===== src/rtl/serial_paralelo1_pkg.sv =====
// rtl/serial_paralelo1_pkg.sv - shared constants and state encoding for the serial link receiver
// Purpose: comma character default, lock count default and the receiver FSM state type.
package serial_paralelo1_pkg;

  // Comma/idle character, also sent by the transmitter in place of invalid bytes.
  localparam logic [7:0] BC_CHAR_DEF = 8'hBC;

  // Consecutive aligned commas needed before the link is declared active.
  localparam int BC_LOCK_DEF = 4;

  typedef enum logic [1:0] {
    SEARCH = 2'd0,
    SYNC   = 2'd1,
    ACTIVE = 2'd2
  } sp_state_t;

endpackage


===== src/rtl/serial_paralelo1_if.sv =====
// rtl/serial_paralelo1_if.sv - serial-in / byte-out bundle of the link receiver
// Purpose: groups the serial input and the byte-side outputs.
// Signals: data_in (serial, MSB first), data_out[7:0], valid_out, active.
// Modports: master drives data_in and observes outputs; slave is the receiver.
interface serial_paralelo1_if;

  logic       data_in;
  logic [7:0] data_out;
  logic       valid_out;
  logic       active;

  modport master (
    output data_in,
    input  data_out,
    input  valid_out,
    input  active
  );

  modport slave (
    input  data_in,
    output data_out,
    output valid_out,
    output active
  );

endinterface


===== src/rtl/serial_paralelo1_sp_framer.sv =====
// rtl/serial_paralelo1_sp_framer.sv - bit shifter and byte-slot counter of the link receiver
// Purpose: shifts the serial stream in MSB first and marks byte boundaries.
// Ports:
//   clk_32f       bit clock
//   reset         asynchronous active-low reset
//   i_data_in     serial bit sampled this edge
//   i_align_clr   next bit starts a new byte (zeroes the bit counter)
//   i_run         bit counter advances (aligned states only)
//   o_sr_next     last 8 bits including the one sampled this edge
//   o_boundary    this edge samples the LSB of a byte
module sp_framer (
  input  logic       clk_32f,
  input  logic       reset,
  input  logic       i_data_in,
  input  logic       i_align_clr,
  input  logic       i_run,
  output logic [7:0] o_sr_next,
  output logic       o_boundary
);

  // Only the newest 7 bits need storing: the oldest of the 8 falls out on
  // every shift, so it is never read.
  logic [6:0] r_sr;
  logic [2:0] r_bit_cnt;

  assign o_sr_next  = {r_sr, i_data_in};
  assign o_boundary = i_run && (r_bit_cnt == 3'd7);

  always_ff @(posedge clk_32f or negedge reset) begin
    if (!reset) begin
      r_sr      <= 7'd0;
      r_bit_cnt <= 3'd0;
    end else begin
      r_sr <= o_sr_next[6:0];
      if (i_align_clr) begin
        r_bit_cnt <= 3'd0;
      end else if (i_run) begin
        r_bit_cnt <= r_bit_cnt + 3'd1;
      end
    end
  end

endmodule


===== src/rtl/serial_paralelo1.sv =====
// rtl/serial_paralelo1.sv - serial-to-byte receiver with comma alignment and lock
// Purpose: hunts for the comma at any bit offset, locks after BC_LOCK aligned
// commas, then delivers non-comma bytes with a valid flag.
// Ports:
//   clk_32f   bit clock, one bit per rising edge
//   reset     asynchronous active-low reset
//   bus       slave side: data_in in; data_out, valid_out, active out
module serial_paralelo1
  import serial_paralelo1_pkg::*;
#(
  parameter logic [7:0] BC_CHAR = BC_CHAR_DEF,
  parameter int         BC_LOCK = BC_LOCK_DEF
) (
  input  logic              clk_32f,
  input  logic              reset,
  serial_paralelo1_if.slave bus
);

  localparam logic [2:0] LOCK_CNT = BC_LOCK[2:0];

  sp_state_t  r_state, w_state_n;
  logic [2:0] r_bc_cnt, w_bc_cnt_n;
  logic [7:0] r_data_out, w_data_out_n;
  logic       r_valid_out, w_valid_out_n;
  logic       r_active, w_active_n;

  logic [7:0] w_sr_next;
  logic       w_boundary;
  logic       w_align_clr;
  logic       w_run;
  logic [2:0] w_bc_inc;

  assign w_run    = (r_state != SEARCH);
  assign w_bc_inc = r_bc_cnt + 3'd1;

  sp_framer u_framer (
    .clk_32f     (clk_32f),
    .reset       (reset),
    .i_data_in   (bus.data_in),
    .i_align_clr (w_align_clr),
    .i_run       (w_run),
    .o_sr_next   (w_sr_next),
    .o_boundary  (w_boundary)
  );

  always_ff @(posedge clk_32f or negedge reset) begin
    if (!reset) begin
      r_state     <= SEARCH;
      r_bc_cnt    <= 3'd0;
      r_data_out  <= 8'h00;
      r_valid_out <= 1'b0;
      r_active    <= 1'b0;
    end else begin
      r_state     <= w_state_n;
      r_bc_cnt    <= w_bc_cnt_n;
      r_data_out  <= w_data_out_n;
      r_valid_out <= w_valid_out_n;
      r_active    <= w_active_n;
    end
  end

  always_comb begin
    w_state_n     = r_state;
    w_bc_cnt_n    = r_bc_cnt;
    w_data_out_n  = r_data_out;
    w_valid_out_n = r_valid_out;
    w_active_n    = r_active;
    w_align_clr   = 1'b0;

    case (r_state)
      SEARCH: begin
        // Comma found at an arbitrary offset: the next bit is a byte MSB.
        if (w_sr_next == BC_CHAR) begin
          w_align_clr = 1'b1;
          w_bc_cnt_n  = 3'd1;
          if (BC_LOCK == 1) begin
            w_state_n  = ACTIVE;
            w_active_n = 1'b1;
          end else begin
            w_state_n = SYNC;
          end
        end
      end

      SYNC: begin
        if (w_boundary) begin
          if (w_sr_next == BC_CHAR) begin
            w_bc_cnt_n = w_bc_inc;
            if (w_bc_inc == LOCK_CNT) begin
              w_state_n  = ACTIVE;
              w_active_n = 1'b1;
            end
          end else begin
            w_bc_cnt_n = 3'd0;
            w_state_n  = SEARCH;
          end
        end
      end

      ACTIVE: begin
        // Alignment is frozen here; commas only mark the slot as invalid.
        if (w_boundary) begin
          if (w_sr_next == BC_CHAR) begin
            w_valid_out_n = 1'b0;
          end else begin
            w_data_out_n  = w_sr_next;
            w_valid_out_n = 1'b1;
          end
        end
      end

      default: begin
        w_state_n = SEARCH;
      end
    endcase
  end

  assign bus.data_out  = r_data_out;
  assign bus.valid_out = r_valid_out;
  assign bus.active    = r_active;

endmodule

===== src/flat_wrapper.sv =====
// flat-port wrapper written by rule: the top's interface ports become plain ports
module serial_paralelo1_flat import serial_paralelo1_pkg::*;
#(
  parameter logic [7:0] BC_CHAR = BC_CHAR_DEF,
  parameter int         BC_LOCK = BC_LOCK_DEF
)
  (clk_32f, reset, bus_data_in, bus_data_out, bus_valid_out, bus_active);
  serial_paralelo1_if bus_i ();
  input  logic clk_32f;
  input  logic reset;
  input wire logic [$bits(bus_i.data_in)-1:0] bus_data_in;
  output wire logic [$bits(bus_i.data_out)-1:0] bus_data_out;
  output wire logic [$bits(bus_i.valid_out)-1:0] bus_valid_out;
  output wire logic [$bits(bus_i.active)-1:0] bus_active;
  assign bus_i.data_in = bus_data_in;
  assign bus_data_out = bus_i.data_out;
  assign bus_valid_out = bus_i.valid_out;
  assign bus_active = bus_i.active;
  serial_paralelo1 #(.BC_CHAR(BC_CHAR), .BC_LOCK(BC_LOCK)) u_core (.clk_32f(clk_32f), .reset(reset), .bus(bus_i));
endmodule

===== config.mk =====
export PLATFORM = asap7
export DESIGN_NAME = serial_paralelo1_flat
export DESIGN_NICKNAME = d
export VERILOG_FILES = /design/src/rtl/serial_paralelo1_pkg.sv /design/src/rtl/serial_paralelo1_if.sv /design/src/rtl/serial_paralelo1_sp_framer.sv /design/src/rtl/serial_paralelo1.sv /design/src/flat_wrapper.sv
export SDC_FILE = /design/constraint.sdc
export NUM_CORES = 1
export LEC_CHECK = 0
export BUFFER_PORTS_ARGS = -buffer_cell BUFx4_ASAP7_75t_R
export CAP_MARGIN = 15
export CORE_MARGIN = 1
export CORE_UTILIZATION = 40
export CORNER = WC
export CTS_CLUSTER_DIAMETER = 15
export CTS_CLUSTER_SIZE = 14
export DETAILED_ROUTE_END_ITERATION = 7
export PLACE_DENSITY = 0.69
export SLEW_MARGIN = 5
export SYNTH_ARGS = -nofsm -noshare
export SYNTH_HDL_FRONTEND = slang
export SYNTH_SLANG_ARGS = --single-unit

===== constraint.sdc =====
# times in ps, capacitances in fF
create_clock -name clk_32f -period 800 [get_ports clk_32f]
set_input_delay 160 -clock clk_32f [delete_from_list [all_inputs] [get_ports clk_32f]]
set_output_delay 160 -clock clk_32f [all_outputs]
set_load 1 [all_outputs]

Word-level counts from Yosys, hierarchy flattened
Cells that the tools add are included.
{"block": "classes", "n_addsub": 2, "muxes": 14, "eq_ne": 8, "n_reduce_logical": 10, "bitwise": 2}
{"op": "$mux 3", "count": 5}
{"op": "$eq 8x8->1 const B", "count": 1}
{"op": "$mux 2", "count": 4}
{"op": "$reduce_and 4->1", "count": 2}
{"op": "$add 3x1->3 const B", "count": 2}
{"op": "$eq 3x3->1 const B", "count": 2}
{"op": "$pmux 2 s3", "count": 1}
{"op": "$pmux 3 s2", "count": 1}
{"op": "$reduce_and 3->1", "count": 2}
{"op": "$reduce_bool 2->1", "count": 3}
{"op": "$mux 1", "count": 3}
{"op": "$ne 3x3->1 const B", "count": 1}
{"op": "$eq 2x1->1 const B", "count": 1}
{"op": "$eq 2x2->1 const B", "count": 1}
{"op": "$logic_not 2->1", "count": 1}
{"op": "$ne 2x1->1 const B", "count": 1}
{"op": "$ne 2x2->1 const B", "count": 1}
{"op": "$not 1->1", "count": 2}
{"op": "$reduce_and 2->1", "count": 1}
{"op": "$logic_and 1x1->1", "count": 1}
{"block": "totals", "output_inout_bits": 10, "ff_bits": 25, "word_cells": 43}

Longest topological paths before layout
Gate-level depths: netlist of the first run.
{"block": "logic_depth", "ltp_word": 6, "mapped_depth": 6, "ltp_nobuf": 4}

By module
A second synthesis of the first run with hierarchy kept.
{"block": "unflattened", "cells_unflattened": 122, "hier_area_um2": 17.306}
{"module": "serial_paralelo1", "n_inst": 1, "cells_per_inst": 91, "area_each_um2": 11.868}
{"module": "sp_framer", "n_inst": 1, "cells_per_inst": 31, "area_each_um2": 5.438}

Worst setup path before layout of the first run
No wires, ideal clock.
{"block": "synth_timing", "path_type": "in2reg", "start": "input bus_data_in", "end": "register u_core.r_data_out[0], in the netlist u_core.bus.data_out[0]", "setup_ps": 34.1, "required_ps": 765.9, "n_path_buf": 1, "path_stages": 5, "path_slack_ps": 359.3, "arrival_time_ps": 406.6, "path_cell_list": "OR4x1 OR3x1 BUFx3 NAND2x2 OA21x2"}
{"block": "synth_via", "elab_chain_len": 3}
{"item": "from (decl)", "line": "flat_wrapper.sv:11", "text": "input wire logic [$bits(bus_i.data_in)-1:0] bus_data_in;"}
{"item": "$eq 8x8->1", "line": "serial_paralelo1.sv:103", "text": "if (w_sr_next == BC_CHAR) begin"}
{"item": "$not 1->1 (no source line)"}
{"item": "$reduce_and 3->1 (no source line)"}
{"item": "to (signal assigned)", "line": "serial_paralelo1.sv:56", "text": "r_data_out <= w_data_out_n;"}
{"item": "to (decl)", "line": "serial_paralelo1.sv:23", "text": "logic [7:0] r_data_out, w_data_out_n;"}
Parallel ways exist; a longest one is shown, timed or not.
A chain may end at the register's enable or synchronous reset.

Final worst setup path of the first run
{"block": "layout_timing", "start": "input bus_data_in", "end": "register u_core.r_active, in the netlist u_core.bus.active"}
{"block": "layout_via", "elab_chain_len": 2}
{"item": "$eq 8x8->1", "line": "serial_paralelo1.sv:87", "text": "if (w_sr_next == BC_CHAR) begin"}
{"item": "$reduce_and 4->1 (no source line)"}
{"item": "to (signal assigned)", "line": "serial_paralelo1.sv:58", "text": "r_active <= w_active_n;"}
{"item": "to (decl)", "line": "serial_paralelo1.sv:25", "text": "logic r_active, w_active_n;"}
Every way passes these cells.

==> results of run 1 <==
[cell families (layout without fill, tap and decap cells)]
family                 Yosys count  in the layout  synth area share
AO/OA/AOI/OAI                   30             30            0.1803
buffers and inverters           26             37           0.07568
flip-flops                      25             25            0.5527
AND/OR/NAND/NOR                 31             31            0.1888
other                            1             25          0.002551
[per-stage QoR]
step,instance area (sq um),util
3_5_place_dp,20.38,0.5065
2_1_floorplan,18.20,-
4_1_cts,20.81,0.5170
5_1_grt,20.81,0.5170
6_report,20.81,0.5170
3_3_place_gp,20.38,0.5065
[final cells by class]
| class | instances | area [sq um] |
|---|---|---|
| clock buffers | 4 | 0.4228 |
| fillers | 227 | 19.44 |
| inverters | 21 | 0.9185 |
| multi-input cells | 61 | 6.328 |
| flip-flops and latches | 25 | 9.477 |
| well taps | 46 | 1.341 |
| tie cells | 25 | 1.094 |
| repair buffers | 12 | 1.225 |
[power by group through the flow]
stage | Clock (mW) | Combinational [mW] | Sequential, mW
after detailed placement | 0 | 0.00431 | 0.0247
after global routing | 0.0167 | 0.00460 | 0.0240
after CTS | 0.0159 | 0.00433 | 0.0240
after global placement | 0 | 0.00430 | 0.0247
after floorplan | 0 | 0.00250 | 0.0246
final | 0.0155 | 0.00431 | 0.0239
[worst min-delay path by stage]
stage                                      startpoint                                 to  slack (ps)  cells after the start
finish              u_core.u_framer.r_sr[3]$_DFF_PN0_  u_core.u_framer.r_sr[4]$_DFF_PN0_          76                      1
global route                              bus_data_in  u_core.u_framer.r_sr[0]$_DFF_PN0_          80                      1
CTS                 u_core.u_framer.r_sr[3]$_DFF_PN0_  u_core.u_framer.r_sr[4]$_DFF_PN0_          77                      1
detailed placement  u_core.u_framer.r_sr[3]$_DFF_PN0_  u_core.u_framer.r_sr[4]$_DFF_PN0_          79                      1
global placement    u_core.u_framer.r_sr[2]$_DFF_PN0_  u_core.u_framer.r_sr[3]$_DFF_PN0_          79                      1
floorplan           u_core.u_framer.r_sr[2]$_DFF_PN0_  u_core.u_framer.r_sr[3]$_DFF_PN0_          75                      1
[sequential cells by signal, summed over array words and instances, names as in the netlist]
signal and flops:
u_core.u_framer.r_bit_cnt 3, u_core.bus.active 1, u_core.u_framer.r_sr 7, u_core.r_state 2
u_core.bus.valid_out 1, u_core.bus.data_out 8, u_core.r_bc_cnt 3
[placed cells by master (no fill, tap or decap), drive strengths merged]
cell type | Yosys | final
OR2 | 2 | 2
OAI21 | 4 | 4
AOI21 | 1 | 1
DFFASRHQN | 25 | 25
AND2 | 5 | 5
NAND2 | 7 | 7
INV | 21 | 21
BUF | 5 | 16
NOR3 | 2 | 2
OR3 | 3 | 3
OA21 | 14 | 14
OR4 | 2 | 2
AO21 | 9 | 9
OR5 | 5 | 5
AND3 | 2 | 2
NAND3 | 2 | 2
TIEHI | 1 | 25
AO221 | 2 | 2
NOR2 | 1 | 1
[synth_stat cells]
| master | instances | area [sq um] |
|---|---|---|
| INVx1 | 21 | 0.9185 |
| BUFx3 | 1 | 0.08748 |
| NOR3x1 | 2 | 0.3208 |
| NAND3x1 | 2 | 0.3208 |
| BUFx2 | 4 | 0.2916 |
| OR5x1 | 5 | 0.5832 |
| OAI21x1 | 4 | 0.4666 |
| AO21x1 | 9 | 0.7873 |
| AND2x2 | 5 | 0.4374 |
| NAND2x2 | 1 | 0.1458 |
| NOR2x1 | 1 | 0.08748 |
| OR4x1 | 2 | 0.2041 |
| AND3x1 | 2 | 0.1750 |
| OR2x2 | 2 | 0.1750 |
| OR3x1 | 3 | 0.2624 |
| OA21x2 | 14 | 1.429 |
| AOI21x1 | 1 | 0.1166 |
| TIEHIx1 | 1 | 0.04374 |
| NAND2x1 | 6 | 0.5249 |
| DFFASRHQNx1 | 25 | 9.477 |
| AO221x1 | 2 | 0.2916 |
[per-layer routing]
layer / vias to the layer above / track usage
M1: 418 / -
M2: 607 / 0.1157
M3: 49 / 0.1080
M4: 13 / 0.01596
M5: 0 / 0.02108
M6: 0 / 0
M7: - / 0
==> results.md, run 1 <==
* Hold Buf Count CTS at 0
* Reg2reg setup slack at 364 ps
* Resize count post-CTS at 0
* Number of synthesis warnings at 1
* Internal power at 32.48 uW
* Rows at 23
* Crit-path max FO at 15
* Port Buffers at 12
* #FFs+latches synth at 25
* Post-DP HPWL at 205.5 um
* Run status: complete, no violations
* Latest clock arrival within the worst-skew pair at 74 ps
* CP bufs+invs at 1
* DR WL M3 at 139 um
* Distinct cells, synth at 21
* Total grt overflow at 0
* Ports at 13
* Initial Util at 0.4261
* Clk root buf: BUFx2
* Post-CTS setup buffers at 0
* Sw frac at 0.2536
* Clock power share at 0.354
* Initial DRT Pass Iterations at 3
* Clock transition at path regs at 64 ps
* Gpl congestion at 0.4778
* Final WS setup at 352.3 ps
* Share of layout cells above drive strength 1 at 0.2568
* Unrepaired setup endpoints after global routing: no
* Crit-path cells: BUFx4, OR4x1, OR3x1, OR5x1, NAND2x1
* P&R area growth vs syn at 21.34%
* H-tree Lvls at 1
* Post-Syn Area at 17.15 sq um
* Hold Violations, Final at 0
* Clock buffer depth at 2
* Max Used Layer: M5
* CP top delay family: simple AND/OR/NAND/NOR gates
* Max Cap Violations at 0
* First-pass GRT wire length at 479 um
* CTS tree: done
* Total power at 43.76 uW
* Fmax at 2234 MHz
* Die height at 8.547 um
* Worst-Margin Slew at 164.8 ps
* Total placed cells including tap cells at 190
* PD cells at 2103 mW/mm^2
* CORE AREA at 40.24 sq um
* Flop pwr share at 0.547
* CP startpoint: bus_data_in
* Pre-CTS setup slack at 272.2 ps
* Inserted Clock Buffers at 3
* Tmin final at 447.7 ps
* DRC errors left at 0
* CP Capture Point: u_core.bus.active$_DFFE_PN0P_
* R2r startpoint: u_core.u_framer.r_sr[1]$_DFF_PN0_
* Nets at 152
* Sum Neg Setup Slack at 0 ps
* Non-Filler Instances at 194
* Slew Limit Fails at 0
* GRT Util Overall at 0.05308
* Vias per cell at 5.603
* # clock sinks at 25
* Post-Route WL at 275 um
* R2r worst-path depth at 4
* Critical path class: primary input to flip-flop
* Drt wl/cell at 1.418 um
* Class of the worst hold path: flip-flop to flip-flop
* Final setup viols at 0
* Worst setup SP type: primary input
* M4 wire len at 18 um
* Drt first-iter violations at 45
* Die Area at 73.05 sq um
* Hold slack at 75.99 ps
* Reg2reg end: u_core.bus.active$_DFFE_PN0P_
* Die outline width at 8.547 um
* Critical Path Sink Type: flip-flop
* Critical Path AT at 491 ps
* Wl on M2 at 103 um
* Via Count at 1087
* Syn avg cell area at 0.1517 sq um
* Syn Inst Count at 113
* Number of antenna diodes at 0
* Max_slew headroom at 0.4849
* Vias in the first global route at 1075
* Tcrit/Tclk final at 0.5596
* Worst VDD drop at 0.0008448 V
* Sequential-to-total area share from yosys stat at 0.5527
* Worst path slowest cell: OR3x1
* Levels on crit path at 5
* Static leakage power at 190.2 nW
* Slowest stage delay, CP at 103 ps
* Largest net degree at the start of global routing at 26
* Post-route ant nets at 0
* Setup clock skew after layout at 8.205 ps
* Combinational Power Share at 0.099
* P_sw at 11.10 uW
* Critical Path RT at 844 ps
Power figures use the tool's default switching activity.
==> run 2: changes to the inputs <==
- clock period: 800 -> 420 ps (I/O delays scaled with it)
==> results.md, run 2 (synthesis gave the netlist of run 1 again) <==
* Sum Neg Setup Slack at 0 ps (unchanged)
* Worst setup SP type: flip-flop (was primary input)
* Max Cap Violations at 0 (unchanged)
* R2r startpoint: u_core.u_framer.r_sr[1]$_DFF_PN0_ (unchanged)
* # fillers at 218 (was 227)
* Die outline width at 8.547 um (unchanged)
* CP startpoint: u_core.u_framer.r_sr[1]$_DFF_PN0_ (was bus_data_in)
* Total placed cells including tap cells at 197 (was 190)
* Setup clock skew after layout at 9.725 ps (was 8.205 ps)
* Critical path class: flip-flop to flip-flop (was primary input to flip-flop)
* Run status: complete, no violations (unchanged)
* Worst VDD drop at 0.001686 V (was 0.0008448 V)
* Fmax at 2485 MHz
* Static leakage power at 199.4 nW (was 190.2 nW)
* Tcrit/Tclk final at 0.9582
* Hold Buf Count CTS at 0 (unchanged)
* Critical Path Sink Type: flip-flop (unchanged)
* Critical Path RT at 467 ps (was 844 ps)
* Drt first-iter violations at 46 (was 45)
* Hold slack at 5.598 ps (was 75.99 ps)
* PD cells at 3680 mW/mm^2 (was 2103 mW/mm^2)
* Max FFs per register at 8 (unchanged)
* Drt wl/cell at 1.383 um (was 1.418 um)
* Gpl congestion at 0.5157 (was 0.4778)
* R2r worst-path depth at 4 (unchanged)
* P&R area growth vs syn at 23.64% (was 21.34%)
* Non-Filler Instances at 201 (was 194)
* Die Area at 73.05 sq um (unchanged)
* Commonest non-fill, non-tap cells in the layout: DFFASRHQNx1, TIEHIx1, INVx1, OA21x2, BUFx4 (unchanged)
* Final setup viols at 0 (unchanged)
* CORE AREA at 40.24 sq um (unchanged)
* Clock transition at path regs at 71 ps (was 64 ps)
* First-pass GRT wire length at 457 um (was 479 um)
* Largest net degree at the start of global routing at 26 (unchanged)
* Vias in the first global route at 1067 (was 1075)
* Die height at 8.547 um (unchanged)
* # clock sinks at 25 (unchanged)
* Initial Util at 0.4261 (unchanged)
* Tmin final at 402.4 ps
* Post-DP HPWL at 209 um (was 205.5 um)
* Post-route ant nets at 0 (unchanged)
* Share of layout cells above drive strength 1 at 0.2903 (was 0.2568)
* Total power at 78.02 uW (was 43.76 uW)
* Port Buffers at 12 (unchanged)
* Clk root buf: BUFx2 (unchanged)
* Latest clock arrival within the worst-skew pair at 77 ps (was 74 ps)
* Ports at 13 (unchanged)
* Post-Route WL at 278 um (was 275 um)
* Initial DRT Pass Iterations at 2 (was 3)
* DRC errors left at 0 (unchanged)
* Post-CTS setup buffers at 0 (unchanged)
* Via Count at 1136 (was 1087)
* Number of antenna diodes at 0 (unchanged)
* Crit-path max FO at 8 (was 15)
* Vias per cell at 5.652 (was 5.603)
* Class of the worst hold path: primary input to asynchronous set/reset pin (was flip-flop to flip-flop)
* H-tree Lvls at 1 (unchanged)
* CTS tree: done (unchanged)
* Clock buffer depth at 2 (unchanged)
* Max_slew headroom at 0.5171 (was 0.4849)
* Total grt overflow at 0 (unchanged)
* Hold Violations, Final at 0 (unchanged)
* Resize count post-CTS at 0 (unchanged)
* Inserted Clock Buffers at 3 (unchanged)
* Slew Limit Fails at 0 (unchanged)
* Unrepaired setup endpoints after global routing: no (unchanged)
* Critical Path AT at 450 ps (was 491 ps)
* Rows at 23 (unchanged)
* Worst-Margin Slew at 154.5 ps (was 164.8 ps)
* Nets at 159 (was 152)
* GRT Util Overall at 0.05148 (was 0.05308)
## run 2: path summary, 6_finish.rpt
| path | end | slack (ps) |
|---|---|---|
| max | u_core.bus.active$_DFFE_PN0P_ | 18 |
| max in group asynchronous | u_core.r_state[1]$_DFFE_PN0P_ | 379 |
| min in group clk_32f | u_core.u_framer.r_sr[0]$_DFF_PN0_ | 8 |
| max reg2reg | u_core.bus.active$_DFFE_PN0P_ | 18 |
| min | u_core.bus.valid_out$_DFFE_PN0P_ | 6 |
| min reg2reg | u_core.u_framer.r_sr[3]$_DFF_PN0_ | 77 |
## run 2: critical path, stage by stage, from the launching register on
cell	delay, ps
DFFASRHQNx1	110
OR4x1	66
OR3x1	78
OR5x1	95
NAND2x1	24
## run 2: per-stage QoR
step | area [sq um] | setup slack, ps | utilization
detailed placement | 20.89 | 2.151 | 0.5192
global route | 21.20 | 5.570 | 0.5268
floorplan | 18.20 | 42.39 | -
finish | 21.20 | 17.57 | 0.5268
global placement | 20.89 | 4.833 | 0.5192
CTS | 21.20 | 17.42 | 0.5268
## run 2: layout make-up
class	count	area, sq um	share of cell area
clock buffers	3	0.2187	0.01032
clock inverters	1	0.08748	0.004127
well taps	46	1.341	0.06327
inverters	21	0.9185	0.04333
repair buffers	19	1.735	0.08184
tie cells	25	1.094	0.05158
multi-input cells	61	6.328	0.2985
flip-flops and latches	25	9.477	0.4470
## run 2: power by group
part	internal [mW]	switching (mW)
Sequential	0.0447	0.000791
Combinational	0.00361	0.00443
Clock	0.00687	0.0174
Total	0.0552	0.0227
## run 2: metal layers
metal,track usage,wire [um]
M5,0.02108,11
M4,0.01596,14
M7,0,0
M6,0,0
M2,0.1094,111
M3,0.1062,141
==> run 3: changes to the inputs <==
- CORE_UTILIZATION: 40 -> 50
- PLACE_DENSITY: 0.69 -> 0.8
- clock period: 420 -> 496 ps (I/O delays scaled with it)
==> results.md, run 3 (synthesis gave the netlist of run 1 again) <==
* Static leakage power at 191.2 nW (was 199.4 nW)
* Hold slack at 23.51 ps (was 5.598 ps)
* DRC errors left at 0 (unchanged)
* Area of the multi-input gates at 6.328 sq um (unchanged)
* Resize count post-CTS at 0 (unchanged)
* First-pass GRT wire length at 471 um (was 457 um)
* Final WS setup at 79.19 ps (was 17.57 ps)
* R2r startpoint: u_core.u_framer.r_sr[1]$_DFF_PN0_ (unchanged)
* Gpl congestion at 0.4830 (was 0.5157)
* Total grt overflow at 0 (unchanged)
* Port Buffers at 12 (unchanged)
* CP startpoint: u_core.u_framer.r_sr[1]$_DFF_PN0_ (unchanged)
* Initial Util at 0.5234 (was 0.4261)
* CTS tree: done (unchanged)
* Latest clock arrival within the worst-skew pair at 76 ps (was 77 ps)
* Die outline width at 7.855 um (was 8.547 um)
* Clock buffer depth at 2 (unchanged)
* Sw frac at 0.2884 (was 0.2903)
* Class of the worst hold path: primary input to asynchronous set/reset pin (unchanged)
* Setup clock skew after layout at 8.500 ps (was 9.725 ps)
* Post-DP HPWL at 207.9 um (was 209 um)
* Hold Buf Count CTS at 0 (unchanged)
* Critical Path RT at 542 ps (was 467 ps)
* Run status: complete, no violations (unchanged)
* Die height at 7.855 um (was 8.547 um)
* Crit-path max FO at 9 (was 8)
* Unrepaired setup endpoints after global routing: no (unchanged)
* H-tree Lvls at 1 (unchanged)
* Commonest non-fill, non-tap cells in the layout: DFFASRHQNx1, TIEHIx1, INVx1, OA21x2, BUFx4 (unchanged)
* Post-CTS setup buffers at 0 (unchanged)
* Tmin final at 416.8 ps (was 402.4 ps)
* Slew Limit Fails at 0 (unchanged)
* Share of layout cells above drive strength 1 at 0.2667 (was 0.2903)
* Hold Violations, Final at 0 (unchanged)
* Drt wl/cell at 1.490 um (was 1.383 um)
* Flop pwr share at 0.586 (was 0.584)
* Worst-Margin Slew at 149.1 ps (was 154.5 ps)
* Pre-CTS setup slack at 51.29 ps (was 2.151 ps)
* Drt first-iter violations at 40 (was 46)
* Slowest stage delay, CP at 112 ps (was 110 ps)
* Max_slew headroom at 0.5340 (was 0.5171)
* Largest net degree at the start of global routing at 26 (unchanged)
* Clock transition at path regs at 69 ps (was 71 ps)
* # fillers at 180 (was 218)
* Clk root buf: BUFx2 (unchanged)
* Die Area at 61.70 sq um (was 73.05 sq um)
* Vias per cell at 5.906 (was 5.652)
* Post-Route WL at 286 um (was 278 um)
* Max Cap Violations at 0 (unchanged)
* Inserted Clock Buffers at 3 (unchanged)
* Post-route ant nets at 0 (unchanged)
* Final setup viols at 0 (unchanged)
* # clock sinks at 25 (unchanged)
* Ports at 13 (unchanged)
* Internal power at 46.67 uW (was 55.17 uW)
* P&R area growth vs syn at 20.83% (was 23.64%)
* Max FFs per register at 8 (unchanged)
* Worst path slowest cell: DFFASRHQNx1 (unchanged)
* Critical Path AT at 463 ps (was 450 ps)
* Register area at 9.477 sq um (unchanged)
* CP top delay family: simple AND/OR/NAND/NOR gates (unchanged)
* Tcrit/Tclk final at 0.8403 (was 0.9582)
* Initial DRT Pass Iterations at 2 (unchanged)
* Nets at 154 (was 159)
* Vias in the first global route at 1051 (was 1067)
* Worst VDD drop at 0.002271 V (was 0.001686 V)
* CORE AREA at 32.76 sq um (was 40.24 sq um)
* Crit-path cells: OR4x1, OR3x1, OR5x1, NAND2x1 (unchanged)
* Rows at 21 (was 23)
* Sum Neg Setup Slack at 0 ps (unchanged)
* P_sw at 19.00 uW (was 22.65 uW)
* Combinational Power Share at 0.105 (about the same)
* Clock power share at 0.308 (was 0.312)
* Critical path class: flip-flop to flip-flop (unchanged)
* PD cells at 3179 mW/mm^2 (was 3680 mW/mm^2)
* Via Count at 1134 (was 1136)
* Critical Path Sink Type: flip-flop (unchanged)
* Worst setup SP type: flip-flop (unchanged)
* Number of antenna diodes at 0 (unchanged)
* CP bufs+invs at 0 (unchanged)
* GRT Util Overall at 0.06038 (was 0.05148)
* Fmax at 2399 MHz (was 2485 MHz)
[run 3: metrics by stage]
stage	utilization	power [mW]	area [sq um]	cells
after floorplan	-	0.04361	18.20	137
after global placement	0.6231	0.04653	20.41	188
after detailed placement	0.6231	0.04666	20.41	188
after CTS	0.6324	0.06607	20.72	192
after global routing	0.6324	0.06772	20.72	192
final	0.6324	0.06586	20.72	192
[run 3: cell type report]
cell class | count | area share
clock buffers | 3 | 0.01056
clock inverters | 1 | 0.004222
inverters | 21 | 0.04433
multi-input cells | 61 | 0.3054
flip-flops and latches | 25 | 0.4574
well taps | 42 | 0.05911
tie cells | 25 | 0.05278
repair buffers | 14 | 0.06615
[run 3: final timing paths]
path / slack, ps / cells past startpoint / endpoint
max: 79 / 4 / u_core.bus.active$_DFFE_PN0P_
max in group asynchronous: 438 / 1 / u_core.r_state[1]$_DFFE_PN0P_
min: 24 / 1 / u_core.u_framer.r_sr[5]$_DFF_PN0_
min in group clk_32f: 25 / 1 / u_core.u_framer.r_sr[0]$_DFF_PN0_
max reg2reg: 79 / 4 / u_core.bus.active$_DFFE_PN0P_
min reg2reg: 72 / 1 / u_core.u_framer.r_sr[3]$_DFF_PN0_
[run 3: power groups by stage]
stage               combinational (mW)  clock (mW)  sequential (mW)
floorplan                      0.00397           0           0.0396
global placement               0.00681           0           0.0397
detailed placement             0.00688           0           0.0398
CTS                            0.00691      0.0205           0.0386
global route                   0.00736      0.0216           0.0387
finish                         0.00693      0.0203           0.0386
[run 3: layer usage]
layer | vias to the layer above | wire length [um] | part of all wire | global-route usage
M7 | - | 0 | 0 | 0
M6 | 0 | 0 | 0 | 0
M5 | 0 | 7 | 0.024 | 0.01153
M4 | 12 | 31 | 0.11 | 0.02292
M3 | 80 | 144 | 0.50 | 0.1207
M2 | 620 | 102 | 0.36 | 0.1416
M1 | 422 | - | - | -
